<file path="config.mk">
export PLATFORM = asap7
export DESIGN_NAME = lcd_spi_rx_flat
export DESIGN_NICKNAME = d
export VERILOG_FILES = /design/src/rtl/lcd_spi_rx_pkg.sv /design/src/rtl/lcd_spi_rx_if.sv /design/src/rtl/lcd_rx_fifo.sv /design/src/rtl/lcd_spi_rx.sv /design/src/flat_wrapper.sv
export SDC_FILE = /design/constraint.sdc
export NUM_CORES = 1
export LEC_CHECK = 0
export BUFFER_PORTS_ARGS = -buffer_cell BUFx2_ASAP7_75t_R
export CORE_ASPECT_RATIO = 1.1
export CORE_MARGIN = 3
export CORE_UTILIZATION = 32
export CORNER = BC
export CTS_CLUSTER_SIZE = 25
export DETAILED_ROUTE_END_ITERATION = 6
export SLEW_MARGIN = 20
export SYNTH_ARGS = -nofsm -noshare
export SYNTH_HDL_FRONTEND = slang
export SYNTH_SLANG_ARGS = --single-unit
</file>
<file path="constraint.sdc">
# times in ps, capacitances in fF
create_clock -name clk -period 390 [get_ports clk]
set_clock_uncertainty 20 [all_clocks]
set_input_delay 58.5 -clock clk [delete_from_list [all_inputs] [get_ports clk]]
set_output_delay 58.5 -clock clk [all_outputs]
set_load 3 [all_outputs]
</file>
<file path="src/rtl/lcd_spi_rx_pkg.sv">
// Shared types and constants for the LCD SPI receive path.
// Received words are stored as the 17-bit record {dcx, data[15:0]}.
package lcd_spi_rx_pkg;

  typedef enum logic {
    ST_IDLE  = 1'b0,
    ST_SHIFT = 1'b1
  } state_t;

  localparam int LEN8 = 8;

  // Field offsets of the rx word record
  localparam int RXW_DATA_LSB = 0;
  localparam int RXW_DATA_MSB = 15;
  localparam int RXW_DCX_BIT  = 16;
  localparam int RXW_WIDTH    = 17;

  function automatic logic [RXW_WIDTH-1:0] pack_word(input logic dcx, input logic [15:0] data);
    return {dcx, data};
  endfunction

endpackage

</file>
<file path="src/rtl/lcd_spi_rx_if.sv">
// Received-word stream: valid/ready handshake, transfer when rx_valid & rx_ready on posedge clk.
// rx_data/rx_dcx are stable while rx_valid is high and the word has not been accepted.
interface lcd_spi_rx_if;
  logic [15:0] rx_data;
  logic        rx_dcx;
  logic        rx_valid;
  logic        rx_ready;

  modport master (output rx_data, output rx_dcx, output rx_valid, input rx_ready);
  modport slave  (input rx_data, input rx_dcx, input rx_valid, output rx_ready);
endinterface

</file>
<file path="src/rtl/lcd_rx_fifo.sv">
// Small synchronous FIFO with extra-MSB pointers; a pop in the same cycle frees space for a push.
module lcd_rx_fifo #(
  parameter int DEPTH = 2,
  parameter int WIDTH = 17
) (
  input  logic             clk,
  input  logic             rst,
  input  logic             push,
  input  logic             pop,
  input  logic [WIDTH-1:0] din,
  output logic [WIDTH-1:0] dout,
  output logic             full,
  output logic             empty
);
  localparam int AW = $clog2(DEPTH);

  logic [WIDTH-1:0] r_mem [DEPTH];
  logic [AW:0]      r_wr_ptr;
  logic [AW:0]      r_rd_ptr;
  logic             w_do_pop;
  logic             w_do_push;

  assign empty = (r_wr_ptr == r_rd_ptr);
  assign full  = (r_wr_ptr[AW] != r_rd_ptr[AW]) && (r_wr_ptr[AW-1:0] == r_rd_ptr[AW-1:0]);

  // Pop is resolved first so a full FIFO can accept a push in the same cycle
  assign w_do_pop  = pop & ~empty;
  assign w_do_push = push & (~full | w_do_pop);

  always_ff @(posedge clk or posedge rst) begin
    if (rst) begin
      r_wr_ptr <= '0;
      r_rd_ptr <= '0;
      for (int i = 0; i < DEPTH; i++) r_mem[i] <= '0;
    end else begin
      if (w_do_push) begin
        r_mem[r_wr_ptr[AW-1:0]] <= din;
        r_wr_ptr                <= r_wr_ptr + 1'b1;
      end
      if (w_do_pop) r_rd_ptr <= r_rd_ptr + 1'b1;
    end
  end

  assign dout = r_mem[r_rd_ptr[AW-1:0]];

endmodule

</file>
<file path="src/rtl/lcd_spi_rx.sv">
// Rebuilds 8/16-bit LCD SPI words from CSX/DCX/SCK/SDO and queues them with their DCX level.
// Define LCD_SPI_RX_SYNC_EN to add 2-flop synchronizers on the SPI inputs for an asynchronous master.
module lcd_spi_rx
  import lcd_spi_rx_pkg::*;
#(
  parameter int DEPTH = 2,
  parameter int W16   = 16
) (
  input  logic          clk,
  input  logic          reset,
  input  logic          mode16,
  input  logic          CSX,
  input  logic          DCX,
  input  logic          SCK,
  input  logic          SDO,
  input  logic          clr_err,
  lcd_spi_rx_if.master  rx_if,
  output logic          overrun,
  output logic          frame_err,
  output logic          busy,
  output state_t        dbg_state
);

  logic w_csx, w_dcx, w_sck, w_sdo;

`ifdef LCD_SPI_RX_SYNC_EN
  logic [1:0] r_csx_s, r_dcx_s, r_sck_s, r_sdo_s;

  always_ff @(posedge clk or posedge reset) begin
    if (reset) begin
      r_csx_s <= 2'b11;
      r_dcx_s <= 2'b00;
      r_sck_s <= 2'b00;
      r_sdo_s <= 2'b00;
    end else begin
      r_csx_s <= {r_csx_s[0], CSX};
      r_dcx_s <= {r_dcx_s[0], DCX};
      r_sck_s <= {r_sck_s[0], SCK};
      r_sdo_s <= {r_sdo_s[0], SDO};
    end
  end

  assign w_csx = r_csx_s[1];
  assign w_dcx = r_dcx_s[1];
  assign w_sck = r_sck_s[1];
  assign w_sdo = r_sdo_s[1];
`else
  assign w_csx = CSX;
  assign w_dcx = DCX;
  assign w_sck = SCK;
  assign w_sdo = SDO;
`endif

  state_t      r_state, w_state_next;
  logic [15:0] r_shift, w_shift_next;
  logic [4:0]  r_cnt, w_cnt_next;
  logic [4:0]  r_len, w_len_next;
  logic        r_sck_q;
  logic        r_overrun, r_frame_err;
  logic        w_rise;
  logic        w_push;
  logic        w_frame_set;
  logic [4:0]  w_cnt_inc;
  logic [RXW_WIDTH-1:0] w_word;
  logic [RXW_WIDTH-1:0] w_dout;
  logic        w_full, w_empty;
  logic        w_ovr_set;

  // SDO is taken in the same cycle the rise is seen; the master moves SDO on the next edge
  assign w_rise    = w_sck & ~r_sck_q & ~w_csx;
  assign w_cnt_inc = r_cnt + 5'd1;

  always_comb begin
    w_state_next = r_state;
    w_shift_next = r_shift;
    w_cnt_next   = r_cnt;
    w_len_next   = r_len;
    w_push       = 1'b0;
    w_frame_set  = 1'b0;
    case (r_state)
      ST_IDLE: begin
        if (w_rise) begin
          w_shift_next = {15'd0, w_sdo};
          w_cnt_next   = 5'd1;
          w_len_next   = mode16 ? 5'(W16) : 5'(LEN8);
          w_state_next = ST_SHIFT;
        end
      end
      ST_SHIFT: begin
        if (w_csx) begin
          w_frame_set  = 1'b1;
          w_cnt_next   = 5'd0;
          w_state_next = ST_IDLE;
        end else if (w_rise) begin
          w_shift_next = {r_shift[14:0], w_sdo};
          w_cnt_next   = w_cnt_inc;
          if (w_cnt_inc == r_len) begin
            w_push       = 1'b1;
            w_cnt_next   = 5'd0;
            w_state_next = ST_IDLE;
          end
        end
      end
      default: w_state_next = ST_IDLE;
    endcase
  end

  // Upper bits start at zero on the first bit, so an 8-bit word lands zero-extended
  assign w_word = pack_word(w_dcx, w_shift_next);

  always_ff @(posedge clk or posedge reset) begin
    if (reset) begin
      r_state <= ST_IDLE;
      r_shift <= '0;
      r_cnt   <= '0;
      r_len   <= '0;
      r_sck_q <= 1'b0;
    end else begin
      r_state <= w_state_next;
      r_shift <= w_shift_next;
      r_cnt   <= w_cnt_next;
      r_len   <= w_len_next;
      r_sck_q <= w_sck;
    end
  end

  lcd_rx_fifo #(
    .DEPTH (DEPTH),
    .WIDTH (RXW_WIDTH)
  ) u_fifo (
    .clk   (clk),
    .rst   (reset),
    .push  (w_push),
    .pop   (rx_if.rx_ready),
    .din   (w_word),
    .dout  (w_dout),
    .full  (w_full),
    .empty (w_empty)
  );

  // A full FIFO only drops the word if the consumer is not taking the head this cycle
  assign w_ovr_set = w_push & w_full & ~rx_if.rx_ready;

  always_ff @(posedge clk or posedge reset) begin
    if (reset) begin
      r_overrun   <= 1'b0;
      r_frame_err <= 1'b0;
    end else begin
      if (w_ovr_set)    r_overrun <= 1'b1;
      else if (clr_err) r_overrun <= 1'b0;
      if (w_frame_set)  r_frame_err <= 1'b1;
      else if (clr_err) r_frame_err <= 1'b0;
    end
  end

  assign rx_if.rx_data  = w_dout[RXW_DATA_MSB:RXW_DATA_LSB];
  assign rx_if.rx_dcx   = w_dout[RXW_DCX_BIT];
  assign rx_if.rx_valid = ~w_empty;
  assign overrun        = r_overrun;
  assign frame_err      = r_frame_err;
  assign busy           = (r_state == ST_SHIFT);
  assign dbg_state      = r_state;

endmodule

</file>
<file path="src/flat_wrapper.sv">
// flat-port wrapper written by rule: the top's interface ports become plain ports
module lcd_spi_rx_flat import lcd_spi_rx_pkg::*;
#(
  parameter int DEPTH = 2,
  parameter int W16   = 16
)
  (clk, reset, mode16, CSX, DCX, SCK, SDO, clr_err, overrun, frame_err, busy, dbg_state, rx_if_rx_data, rx_if_rx_dcx, rx_if_rx_valid, rx_if_rx_ready);
  lcd_spi_rx_if rx_if_i ();
  input  logic clk;
  input  logic reset;
  input  logic mode16;
  input  logic CSX;
  input  logic DCX;
  input  logic SCK;
  input  logic SDO;
  input  logic clr_err;
  output logic overrun;
  output logic frame_err;
  output logic busy;
  output state_t dbg_state;
  output wire logic [$bits(rx_if_i.rx_data)-1:0] rx_if_rx_data;
  output wire logic [$bits(rx_if_i.rx_dcx)-1:0] rx_if_rx_dcx;
  output wire logic [$bits(rx_if_i.rx_valid)-1:0] rx_if_rx_valid;
  input wire logic [$bits(rx_if_i.rx_ready)-1:0] rx_if_rx_ready;
  assign rx_if_rx_data = rx_if_i.rx_data;
  assign rx_if_rx_dcx = rx_if_i.rx_dcx;
  assign rx_if_rx_valid = rx_if_i.rx_valid;
  assign rx_if_i.rx_ready = rx_if_rx_ready;
  lcd_spi_rx #(.DEPTH(DEPTH), .W16(W16)) u_core (.clk(clk), .reset(reset), .mode16(mode16), .CSX(CSX), .DCX(DCX), .SCK(SCK), .SDO(SDO), .clr_err(clr_err), .rx_if(rx_if_i), .overrun(overrun), .frame_err(frame_err), .busy(busy), .dbg_state(dbg_state));
endmodule
</file>
==> results of run 1 <==
sequential cells by signal (all words and copies together) (netlist names):
signal / count
u_core.frame_err: 1
u_core.overrun: 1
u_core.u_fifo.r_rd_ptr: 2
u_core.r_sck_q: 1
u_core.u_fifo.r_mem: 34
u_core.r_len: 2
u_core.r_shift: 16
u_core.u_fifo.r_wr_ptr: 2
u_core.r_cnt: 5
u_core.busy: 1
layout by cell type (no fill, tap or decap), types with 9 or more instances in the layout:
master	Yosys	final
TIEHIx1	1	65
INVx1	12	11
BUFx2	7	35
DFFASRHQNx1	65	65
BUFx4	0	9
OAI22x1	17	17
NAND2x1	41	41
OA21x2	38	38
AOI21x1	20	20
AND2x2	18	18
through the flow:
step	hold slack (ps)	instance area, um^2	setup slack, ps
after detailed placement	17.5	51.5	117
after CTS	2.34	53.5	75.7
final	3.97	53.5	79.7
after global routing	1.12	53.5	68.0
after floorplan	16.2	48.3	153
after global placement	18.3	51.5	116
layer usage:
metal  GRT usage (%)  up-vias  routed length [um]
M4              1.95       24                  79
M5              1.03        0                  20
M1                 -     1039                   -
M7                 0        -                   0
M6                 0        0                   0
M2              7.45     1622                 339
M3              5.97      123                 409
synth_stat cells:
| cell type | count | area (um^2) |
|---|---|---|
| OR5x1 | 1 | 0.117 |
| XNOR2x2 | 6 | 0.962 |
| BUFx3 | 4 | 0.350 |
| INVx1 | 12 | 0.525 |
| AO21x1 | 7 | 0.612 |
| OA211x2 | 1 | 0.117 |
| DFFASRHQNx1 | 65 | 24.6 |
| OR3x1 | 6 | 0.525 |
| AND3x1 | 5 | 0.437 |
| AOI21x1 | 20 | 2.33 |
| OA21x2 | 38 | 3.88 |
| NAND2x1 | 41 | 3.59 |
| XOR2x2 | 3 | 0.481 |
| OR2x2 | 2 | 0.175 |
| OAI22x1 | 17 | 2.48 |
| BUFx2 | 7 | 0.510 |
| TIEHIx1 | 1 | 0.0437 |
| NOR2x1 | 4 | 0.350 |
| BUFx12f | 2 | 0.525 |
| OR4x1 | 4 | 0.408 |
| AND4x1 | 2 | 0.204 |
| AND2x2 | 18 | 1.57 |
| BUFx6f | 4 | 0.583 |
| AND5x1 | 1 | 0.117 |
critical path: cells and delay by family, from the launching register on:
family	cells	cell delay, ps
AOI/OAI and AO/OA	1	12
DFF	1	62
buffers and inverters	3	106
path summary, 6_finish.rpt:
kind | end | depth (start not counted) | slack (ps)
worst max-delay path | rx_if_rx_data[1] | 4 | 80
worst min-delay path | u_core.r_sck_q | 2 | 4
worst max register to register | u_core.u_fifo.r_mem[0] | 6 | 111
worst min register to register | u_core.r_shift[15] | 1 | 18
max in group asynchronous | u_core.u_fifo.r_mem[31] | 2 | 267
min in group asynchronous | u_core.r_shift[10] | 2 | 33
timing repair:
action,in CTS,in global routing
hold buffers,2,0
endpoints found under the hold margin,3,0
resized for setup,0,0
setup endpoints to repair,0,0
logic make-up after synthesis:
logic type,synth area share (%)
compound gates,20.7
xor+xnor,3.17
buf+inv,5.48
flops,54.1
other cells,0.0961
simple gates,16.5
power breakdown:
group	switching (uW)	internal, uW	total, uW	leakage, uW
Clock	87.2	112	199	0.00147
Combinational	65.6	39.2	105	0.0195
Sequential	17.7	210	228	0.00774
Total	171	361	531	0.0287
layout make-up:
cell class / instances / area [um^2] / area share, %
inverters: 12 / 0.539 / 1.01
multi-input cells: 176 / 18.4 / 34.3
tie cells: 65 / 2.84 / 5.31
repair buffers: 36 / 2.68 / 5.01
flip-flops and latches: 65 / 24.6 / 46.0
well taps: 90 / 2.62 / 4.90
clock inverters: 1 / 0.0729 / 0.136
clock buffers: 15 / 1.78 / 3.32
==> impl_results.md, run 1 <==
- Die H: 18.5 um
- Final Hold Vio Count: 0
- Synth Area per Inst: 0.168 um^2
- Slew headroom: 28.4%
- Yosys warning count: 1
- Worst Path Max Fanout: 10
- Gate Count Post-Synth: 271
- Vias in the first global route: 2551
- Fin cells: 460
- P&R area growth vs syn: 17.6%
- CTS Sinks: 65
- DR vias: 2808
- F_max: 3220 MHz
- Synth Register Bits: 65
- Max IR drop VDD: 1.68 mV
- Synth unique cells: 24
- # DRC: 0
- Core box area: 138 um^2
- Total power: 531 uW
- Critical path's largest stage delay: 62 ps
- Pleak: 0.0287 uW
- Max Slew Vio Count: 0
- Pwr Density: 9920 nW/um^2
- Port-buffer cells: 30
- CP Data Required Time: 312 ps
- Area of the mapped netlist: 45.5 um^2
- Worst skew pair latency: 47 ps
- Final core utilization: 38.9%
- FILL cells: 660
- First-pass GRT wire length: 1360 um
- FP Rows: 45
- # nets final: 374
- Hold_sp: SCK
- Worst slew pin tran: 229 ps
- # diodes: 0
- CTS root buf: BUFx4
- Period utilisation layout: 79.6%
- Setup bufs post-CTS: 0
- Crit path DAT: 232 ps
- Critical path class: register to output pin
- Inst Count DP: 442
- Crit-path slowest cell: DFFASRHQNx1
- Maximum Capacitance Violations: 0
- H-tree depth: 3
- CTS Buffer Depth: 2
- Routed Antenna Nets: 0
- RSZ-0062 raised after global routing: no
- Final setup violation count: 0
- CP Launch Type: register
- CTS Buf Count: 9
- Die X-Extent: 17.4 um
- Share of cells above drive strength 1: 32.7%
- Initial Utilization: 33.0%
- Routed length per instance: 1.85 um
- Overflow after GRT: 0
- Largest net degree at the start of global routing: 66
- Vias per inst: 6.10
- Reg2Reg Launch Point: u_core.r_cnt[0]
- Half-perimeter wire length after placement: 586 um
- TNS Setup: 0 ps
- Die Footprint: 322 um^2
- Hold crit path type: input port to register
- Clock-pin slew on the worst setup and hold paths: 16 ps
- Critical Path, Cell by Cell: INVx1, BUFx3, AOI21x1, BUFx2
- Global-route usage over all layers: 3.34%
- Io pins: 31
- Min Tclk post-route: 310 ps
- CP startpoint: u_core.u_fifo.r_rd_ptr[0]
- CP endpoint kind: output pin
- Run status: completed
- CTS tree: done
- Register area share after synthesis: 54.1%
- Placer Congestion: 0.504
- Number of iterations in the first detailed-routing pass: 4
- Wirelength, routed: 849 um
- 1st-iter DRT viols: 71
No activity file was read; power rests on OpenSTA's default activity.
==> run 2: changes to the inputs <==
Settings changed: ABC_AREA set to 1.
Clock period 390 ps to 290 ps, I/O delays scaled along.
==> run 2 against run 1 <==
  * Flip-flop and latch count is the same
  * Clock-buffer cell count shrank 2
  * First-iteration DRC count shrank 4.2%
  * Setup slack lost 61 ps
==> impl_results.md, run 2 <==
- Global-route usage over all layers: 3.33% (-0.012 points)
- Gate Count Post-Synth: 383 (+41%)
- Synth Flop Type: DFFASRHQNx1
- Vias in the first global route: 3109 (+22%)
- Largest register FFs: 34 (unchanged)
- Total power: 693 uW (+30%)
- CTS Sinks: 65 (unchanged)
- Maximum Capacitance Violations: 0 (unchanged)
- P_int: 436 uW (+21%)
- Sw Share: 37.1% (+5.0 points)
- CTS Buf Count: 9 (unchanged)
- CP Launch Type: register
- Synth Register Bits: 65 (unchanged)
- Die Footprint: 369 um^2 (+15%)
- Max IR drop VDD: 3.85 mV (+130%)
- DR vias: 3332 (+19%)
- Period utilisation layout: 93.5%
- Number of iterations in the first detailed-routing pass: 3 (-1)
- Routed Antenna Nets: 0 (unchanged)
- Die H: 19.8 um (+7.2%)
- Final setup violation count: 0 (unchanged)
- Max Slew Vio Count: 0 (unchanged)
- Hold crit path type: input port to register
- Pwr Density: 11000 nW/um^2 (+10%)
- Min Tclk post-route: 271 ps
- CP Buf/Inv Count: 2 (-1)
- Half-perimeter wire length after placement: 701 um (+20%)
- Register area share after synthesis: 44.2% (-9.9 points)
- Slew headroom: 68.2% (+40 points)
- Combinational share of power: 27.8% (+8.1 points)
- Routed length per instance: 1.70 um (-8.0%)
- Port-buffer cells: 30 (unchanged)
- Most flop-heavy register: u_core.u_fifo.r_mem
- Placer Congestion: 0.526 (+4.5%)
- # diodes: 0 (unchanged)
- CTS Buffer Depth: 2 (unchanged)
- Io pins: 31 (unchanged)
- CP Data Required Time: 227 ps (-85 ps)
- Worst Path Max Fanout: 35 (+25)
- Most frequent cell after synthesis: INVx1
- CTS tree: done
- F_max: 3690 MHz
- Critical path's top delay family: buffers and inverters
- Worst slew pin tran: 102 ps (-127 ps)
- Largest net degree at the start of global routing: 44 (-33%)
- Most common cell after layout, fill and taps aside: INVx1
- CTS root buf: BUFx4
- NetSw: 257 uW (+51%)
- Critical Path, Cell by Cell: BUFx3, NOR2x1, AO21x1, BUFx2
- Vias per inst: 5.85 (-4.2%)
- Setup ws final: 18.7 ps (-61.0 ps)
- Wirelength, routed: 968 um (+14%)
- Post-synth top cells: 70 x INVx1, 65 x DFFASRHQNx1, 55 x NOR2x1
- 1st-iter DRT viols: 68 (-4.2%)
- Critical path's largest stage delay: 47 ps (-15 ps)
- Area of the mapped netlist: 55.7 um^2 (+22%)
- Worst skew pair latency: 46 ps (about the same)
- Most frequent cells in the layout: 69 x INVx1, 65 x DFFASRHQNx1, 65 x TIEHIx1, 55 x NOR2x1, 40 x AOI21x1
- Core box area: 169 um^2 (+23%)
- Synth Area per Inst: 0.145 um^2 (-13%)
- Fin Hold WS: 2.39 ps (-1.58 ps)
- Die X-Extent: 18.6 um (+7.0%)
- Share of cells above drive strength 1: 17.4% (-15 points)
- Crit-path slowest cell: DFFASRHQNx1
- H-tree depth: 3 (unchanged)
- Pre-CTS setup slack: 37.6 ps (-78.9 ps)
- Crit path DAT: 208 ps (-24 ps)
- Setup bufs post-CTS: 0 (unchanged)
- Dominant cells by area after synthesis: DFFASRHQNx1 44%, NOR3x1 10%, NOR2x1 8.6%, AOI21x1 8.4%, INVx1 5.5%
- Clock-pin slew on the worst setup and hold paths: 15 ps (about the same)
- FP Rows: 50 (+11%)
- # nets final: 477 (+28%)
- Critical path class: register to output pin
- Yosys warning count: 1 (unchanged)
- Area leader, netlist: DFFASRHQNx1
- Final Hold Vio Count: 0 (unchanged)
- TNS Setup: 0 ps (unchanged)
- Clock power frac: 33.9% (-3.5 points)
- Largest regs: u_core.u_fifo.r_mem x34, u_core.r_shift x16, u_core.r_cnt x5
- Synth unique cells: 30 (+25%)
- Pleak: 0.0289 uW (+0.72%)
- # DRC: 0 (unchanged)
- First-pass GRT wire length: 1570 um (+16%)
- Initial Utilization: 32.9% (-0.099 points)
- RSZ-0062 raised after global routing: no
- CP endpoint kind: output pin
- Post-synth ARST share: 100% (unchanged)
- P&R area growth vs syn: 13.5%
- Run status: completed
- Area share of the leading cell type in the synthesized netlist: 44.2% (-9.9 points)
- Overflow after GRT: 0 (unchanged)
- Sequential share of power: 38.3% (-4.5 points)
[run 2: changes by cell type in the layout (fill, tap and decap cells not counted), moves of 6 or more]
cell,change
AND2x2,-13
AO21x1,+16
AO32x1,+16
AOI21x1,+20
BUFx6f,+6
INVx1,+58
NAND2x1,-35
NOR2x1,+51
NOR3x1,+35
OA21x2,-38
OAI22x1,-16
OR3x1,-6
[run 2: worst reg2reg max path, delay by kind of cell, from the launching register on]
kind            cells  stage delay, ps
compound gates      4             101
buf+inv             2              35
flops               1              57
simple gates        3              44
[run 2: through the flow]
step	instance area, um^2	utilization, %	cells
floorplan	58.5	-	447
global placement	61.2	36.2	550
detailed placement	61.2	36.2	550
CTS	63.2	37.4	570
global route	63.2	37.4	570
finish	63.2	37.4	570
[run 2: layout make-up]
type	count	area, um^2
Fill cell	815	106
Sequential cell	65	24.6
Multi-Input combinational cell	208	24.2
Timing Repair Buffer	47	3.92
Inverter	72	3.19
Tap cell	100	2.92
Tie cell	65	2.84
Clock buffer	13	1.52
[run 2: what timing repair did]
item / 4_1_cts / 5_1_grt
hold buffers: 7 / 0
gates resized for setup: 0 / 0
endpoints found under the setup margin: 0 / 0
hold endpoints to repair: 29 / 0
[run 2: power by group through the flow]
stage,clock [uW],combinational (uW),sequential [uW]
5_1_grt,250,204,267
3_3_place_gp,0,190,270
2_1_floorplan,0,181,268
6_report,234,193,266
4_1_cts,241,195,266
3_5_place_dp,0,193,271
[run 2: final timing paths]
kind	from	to	slack (ps)	cells after the start
worst max-delay path	u_core.u_fifo.r_rd_ptr[0]	rx_if_rx_data[7]	19	4
worst min-delay path	mode16	u_core.r_len[4]	2	4
worst max register to register	u_core.r_cnt[1]	u_core.u_fifo.r_mem[6]	27	9
worst min register to register	u_core.r_shift[14]	u_core.r_shift[15]	22	1
max in group asynchronous	reset	u_core.u_fifo.r_mem[3]	177	4
min in group asynchronous	reset	u_core.u_fifo.r_rd_ptr[1]	4	3
[run 2: logic make-up (layout without fill, tap and decap cells)]
kind of cell | Yosys count | in the layout | synth area share, %
flip-flops | 65 | 65 | 44.2
AO/OA/AOI/OAI | 84 | 84 | 16.5
XOR/XNOR | 9 | 9 | 2.64
other | 1 | 65 | 0.0785
buffers and inverters | 109 | 132 | 12.3
AND/OR/NAND/NOR | 115 | 115 | 24.3
[run 2: layer usage]
layer,up-vias,wire [um],GRT usage [%]
M7,-,0,0
M6,0,0,0
M5,0,34,1.42
M4,24,73,1.19
M3,122,486,6.62
M2,1881,373,7.00
M1,1305,-,-
==> run 3: changes to the inputs <==
Settings changed: CORE_ASPECT_RATIO 1.1 to 1.5.
==> run 3 against run 2 <==
  * Combinational power hardly changed
  * Global-route usage about the same
  * Critical path depth unchanged
  * Flip-flop and latch count unchanged
  * Via count rose by 2.7%
  * Clock power is 11% higher
  * Sequential share of layout area down 0.36 points
  * Maximum frequency shrank 0.86%
  * Final cell count up 3.3%
  * Critical endpoint unchanged
  * Largest cell class unchanged
==> impl_results.md, run 3 (same netlist as run 2, synthesis figures left out) <==
- Run status: completed
- RSZ-0062 raised after global routing: no
- FILL cells: 842 (+3.3%)
- Pre-CTS setup slack: 46.2 ps (+8.58 ps)
- Largest net degree at the start of global routing: 41 (-6.8%)
- Post-DP Area: 61.6 um^2 (+0.57%)
- Core box area: 168 um^2 (-0.50%)
- Max IR drop VDD: 2.77 mV (-28%)
- Vias per inst: 5.81 (-0.58%)
- Slew headroom: 56.4% (-12 points)
- CP startpoint: u_core.u_fifo.r_rd_ptr[0]
- Die Footprint: 372 um^2 (+0.83%)
- P&R area growth vs syn: 14.5%
- First-pass GRT wire length: 1620 um (+2.8%)
- Port-buffer cells: 30 (unchanged)
- Global-route usage over all layers: 3.32% (-0.011 points)
- Routed length per instance: 1.70 um (about the same)
- Worst Reg2Reg Path Length in Cells: 9 (unchanged)
- F_max: 3650 MHz (-0.86%)
- Die X-Extent: 16.8 um (-9.7%)
- Worst slew pin tran: 140 ps (+38.0 ps)
- R2R setup slack: 40 ps (+13 ps)
- CTS tree: done
- Number of iterations in the first detailed-routing pass: 4 (+1)
- # DRC: 0 (unchanged)
- Fin cells: 589 (+3.3%)
- Overflow after GRT: 0 (unchanged)
- Inst Count DP: 566 (+2.9%)
- Worst Path Max Fanout: 35 (unchanged)
- Final setup violation count: 0 (unchanged)
- Initial Utilization: 33.1% (+0.17 points)
- Most frequent cells in the layout: 69 x INVx1, 65 x DFFASRHQNx1, 65 x TIEHIx1, 55 x NOR2x1, 40 x AOI21x1
- Worst skew pair latency: 47 ps (about the same)
- Post-cts repair resize count: 0 (unchanged)
- Vias in the first global route: 3320 (+6.8%)
- Routed Antenna Nets: 0 (unchanged)
- Final Hold Vio Count: 0 (unchanged)
- Largest regs: u_core.u_fifo.r_mem x34, u_core.r_shift x16, u_core.r_cnt x5
- Io pins: 31 (unchanged)
- Wirelength, routed: 1000 um (+3.4%)
- Most common cell after layout, fill and taps aside: INVx1
- Pwr Density: 11200 nW/um^2 (+2.4%)
- Clock-pin slew on the worst setup and hold paths: 19 ps (+4 ps)
- 1st-iter DRT viols: 47 (-31%)
- FF-to-FF End: u_core.u_fifo.r_mem[24]
- CP Data Required Time: 227 ps (about the same)
- CTS Buffer Depth: 2 (unchanged)
- # nets final: 477 (unchanged)
- Maximum Capacitance Violations: 0 (unchanged)
- Die H: 22.2 um (+12%)
- Share of cells above drive strength 1: 18.0% (+0.52 points)
- Finished Cell Area: 63.8 um^2 (+0.92%)
- FP Rows: 58 (+16%)
- CP endpoint kind: output pin
- Max Slew Vio Count: 0 (unchanged)
- CTS Sinks: 65 (unchanged)
- CTS Buf Count: 9 (unchanged)
- Period utilisation layout: 94.4% (+0.81 points)
- Min Tclk post-route: 274 ps (+2.34 ps)
- Hold crit path type: input port to register
- Half-perimeter wire length after placement: 735 um (+4.8%)
- Setup ws final: 16.4 ps (-2.34 ps)
- Pleak: 0.0288 uW (-0.40%)
- H-tree depth: 3 (unchanged)
- CTS root buf: BUFx4
- CP Launch Type: register
- TNS Setup: 0 ps (unchanged)
- # diodes: 0 (unchanged)
- Critical path class: register to output pin
- Most flop-heavy register: u_core.u_fifo.r_mem
- Final core utilization: 37.9% (+0.53 points)
- Largest register FFs: 34 (unchanged)
- DR vias: 3423 (+2.7%)
- Crit path DAT: 210 ps (+2 ps)
- Placer Congestion: 0.534 (+1.4%)
- Worst setup endpoint: rx_if_rx_data[7]
- Reg2Reg Launch Point: u_core.r_cnt[0]
run 3: repair_timing:
action | 4_1_cts | 5_1_grt
hold endpoints to repair | 32 | 0
setup buffers | 0 | 0
hold buffers | 7 | 0
run 3: stage by stage:
| stage | total power (uW) | hold WS (ps) |
|---|---|---|
| 2_1_floorplan | 449 | 13.5 |
| 3_3_place_gp | 462 | 21.8 |
| 3_5_place_dp | 463 | 22.5 |
| 4_1_cts | 724 | 1.02 |
| 5_1_grt | 743 | 0.211 |
| 6_report | 716 | 2.99 |
run 3: power by group:
group	leakage [uW]	switching [uW]	internal [uW]
clock network	0.00138	128	131
logic	0.0208	122	70.5
registers	0.00669	24.5	240
run 3: layout make-up:
class	count	area [um^2]	area share, %
Inverter	72	3.19	5.00
Tie cell	65	2.84	4.46
Timing Repair Buffer	47	3.81	5.96
Tap cell	116	3.38	5.30
Clock inverter	4	0.292	0.457
Clock buffer	12	1.46	2.28
Multi-Input combinational cell	208	24.2	37.9
Sequential cell	65	24.6	38.6
run 3: how the worst min path moves through the flow:
stage / from / endpoint / depth (start not counted) / slack (ps)
final: mode16 / u_core.r_len[4] / 4 / 3
after global routing: mode16 / u_core.r_len[4] / 4 / 0.2
after CTS: mode16 / u_core.r_len[4] / 4 / 1
after detailed placement: u_core.r_shift[15] / u_core.r_shift[15] / 1 / 23
after global placement: u_core.r_shift[15] / u_core.r_shift[15] / 1 / 22
after floorplan: SCK / u_core.r_sck_q / 0 / 14
run 3: metal layers:
layer	up-vias	routed length, um	track usage (%)	part of all wire, %
M5	0	30	1.08	3.0
M7	-	0	0	0
M3	141	546	7.34	55
M6	0	0	0	0
M1	1307	-	-	-
M2	1945	348	6.35	35
M4	30	75	1.24	7.5
run 3: critical path: stages (launching register included):
cell,delay (ps)
DFFASRHQNx1,49
BUFx3,38
NOR2x1,21
AO21x1,19
BUFx2,17
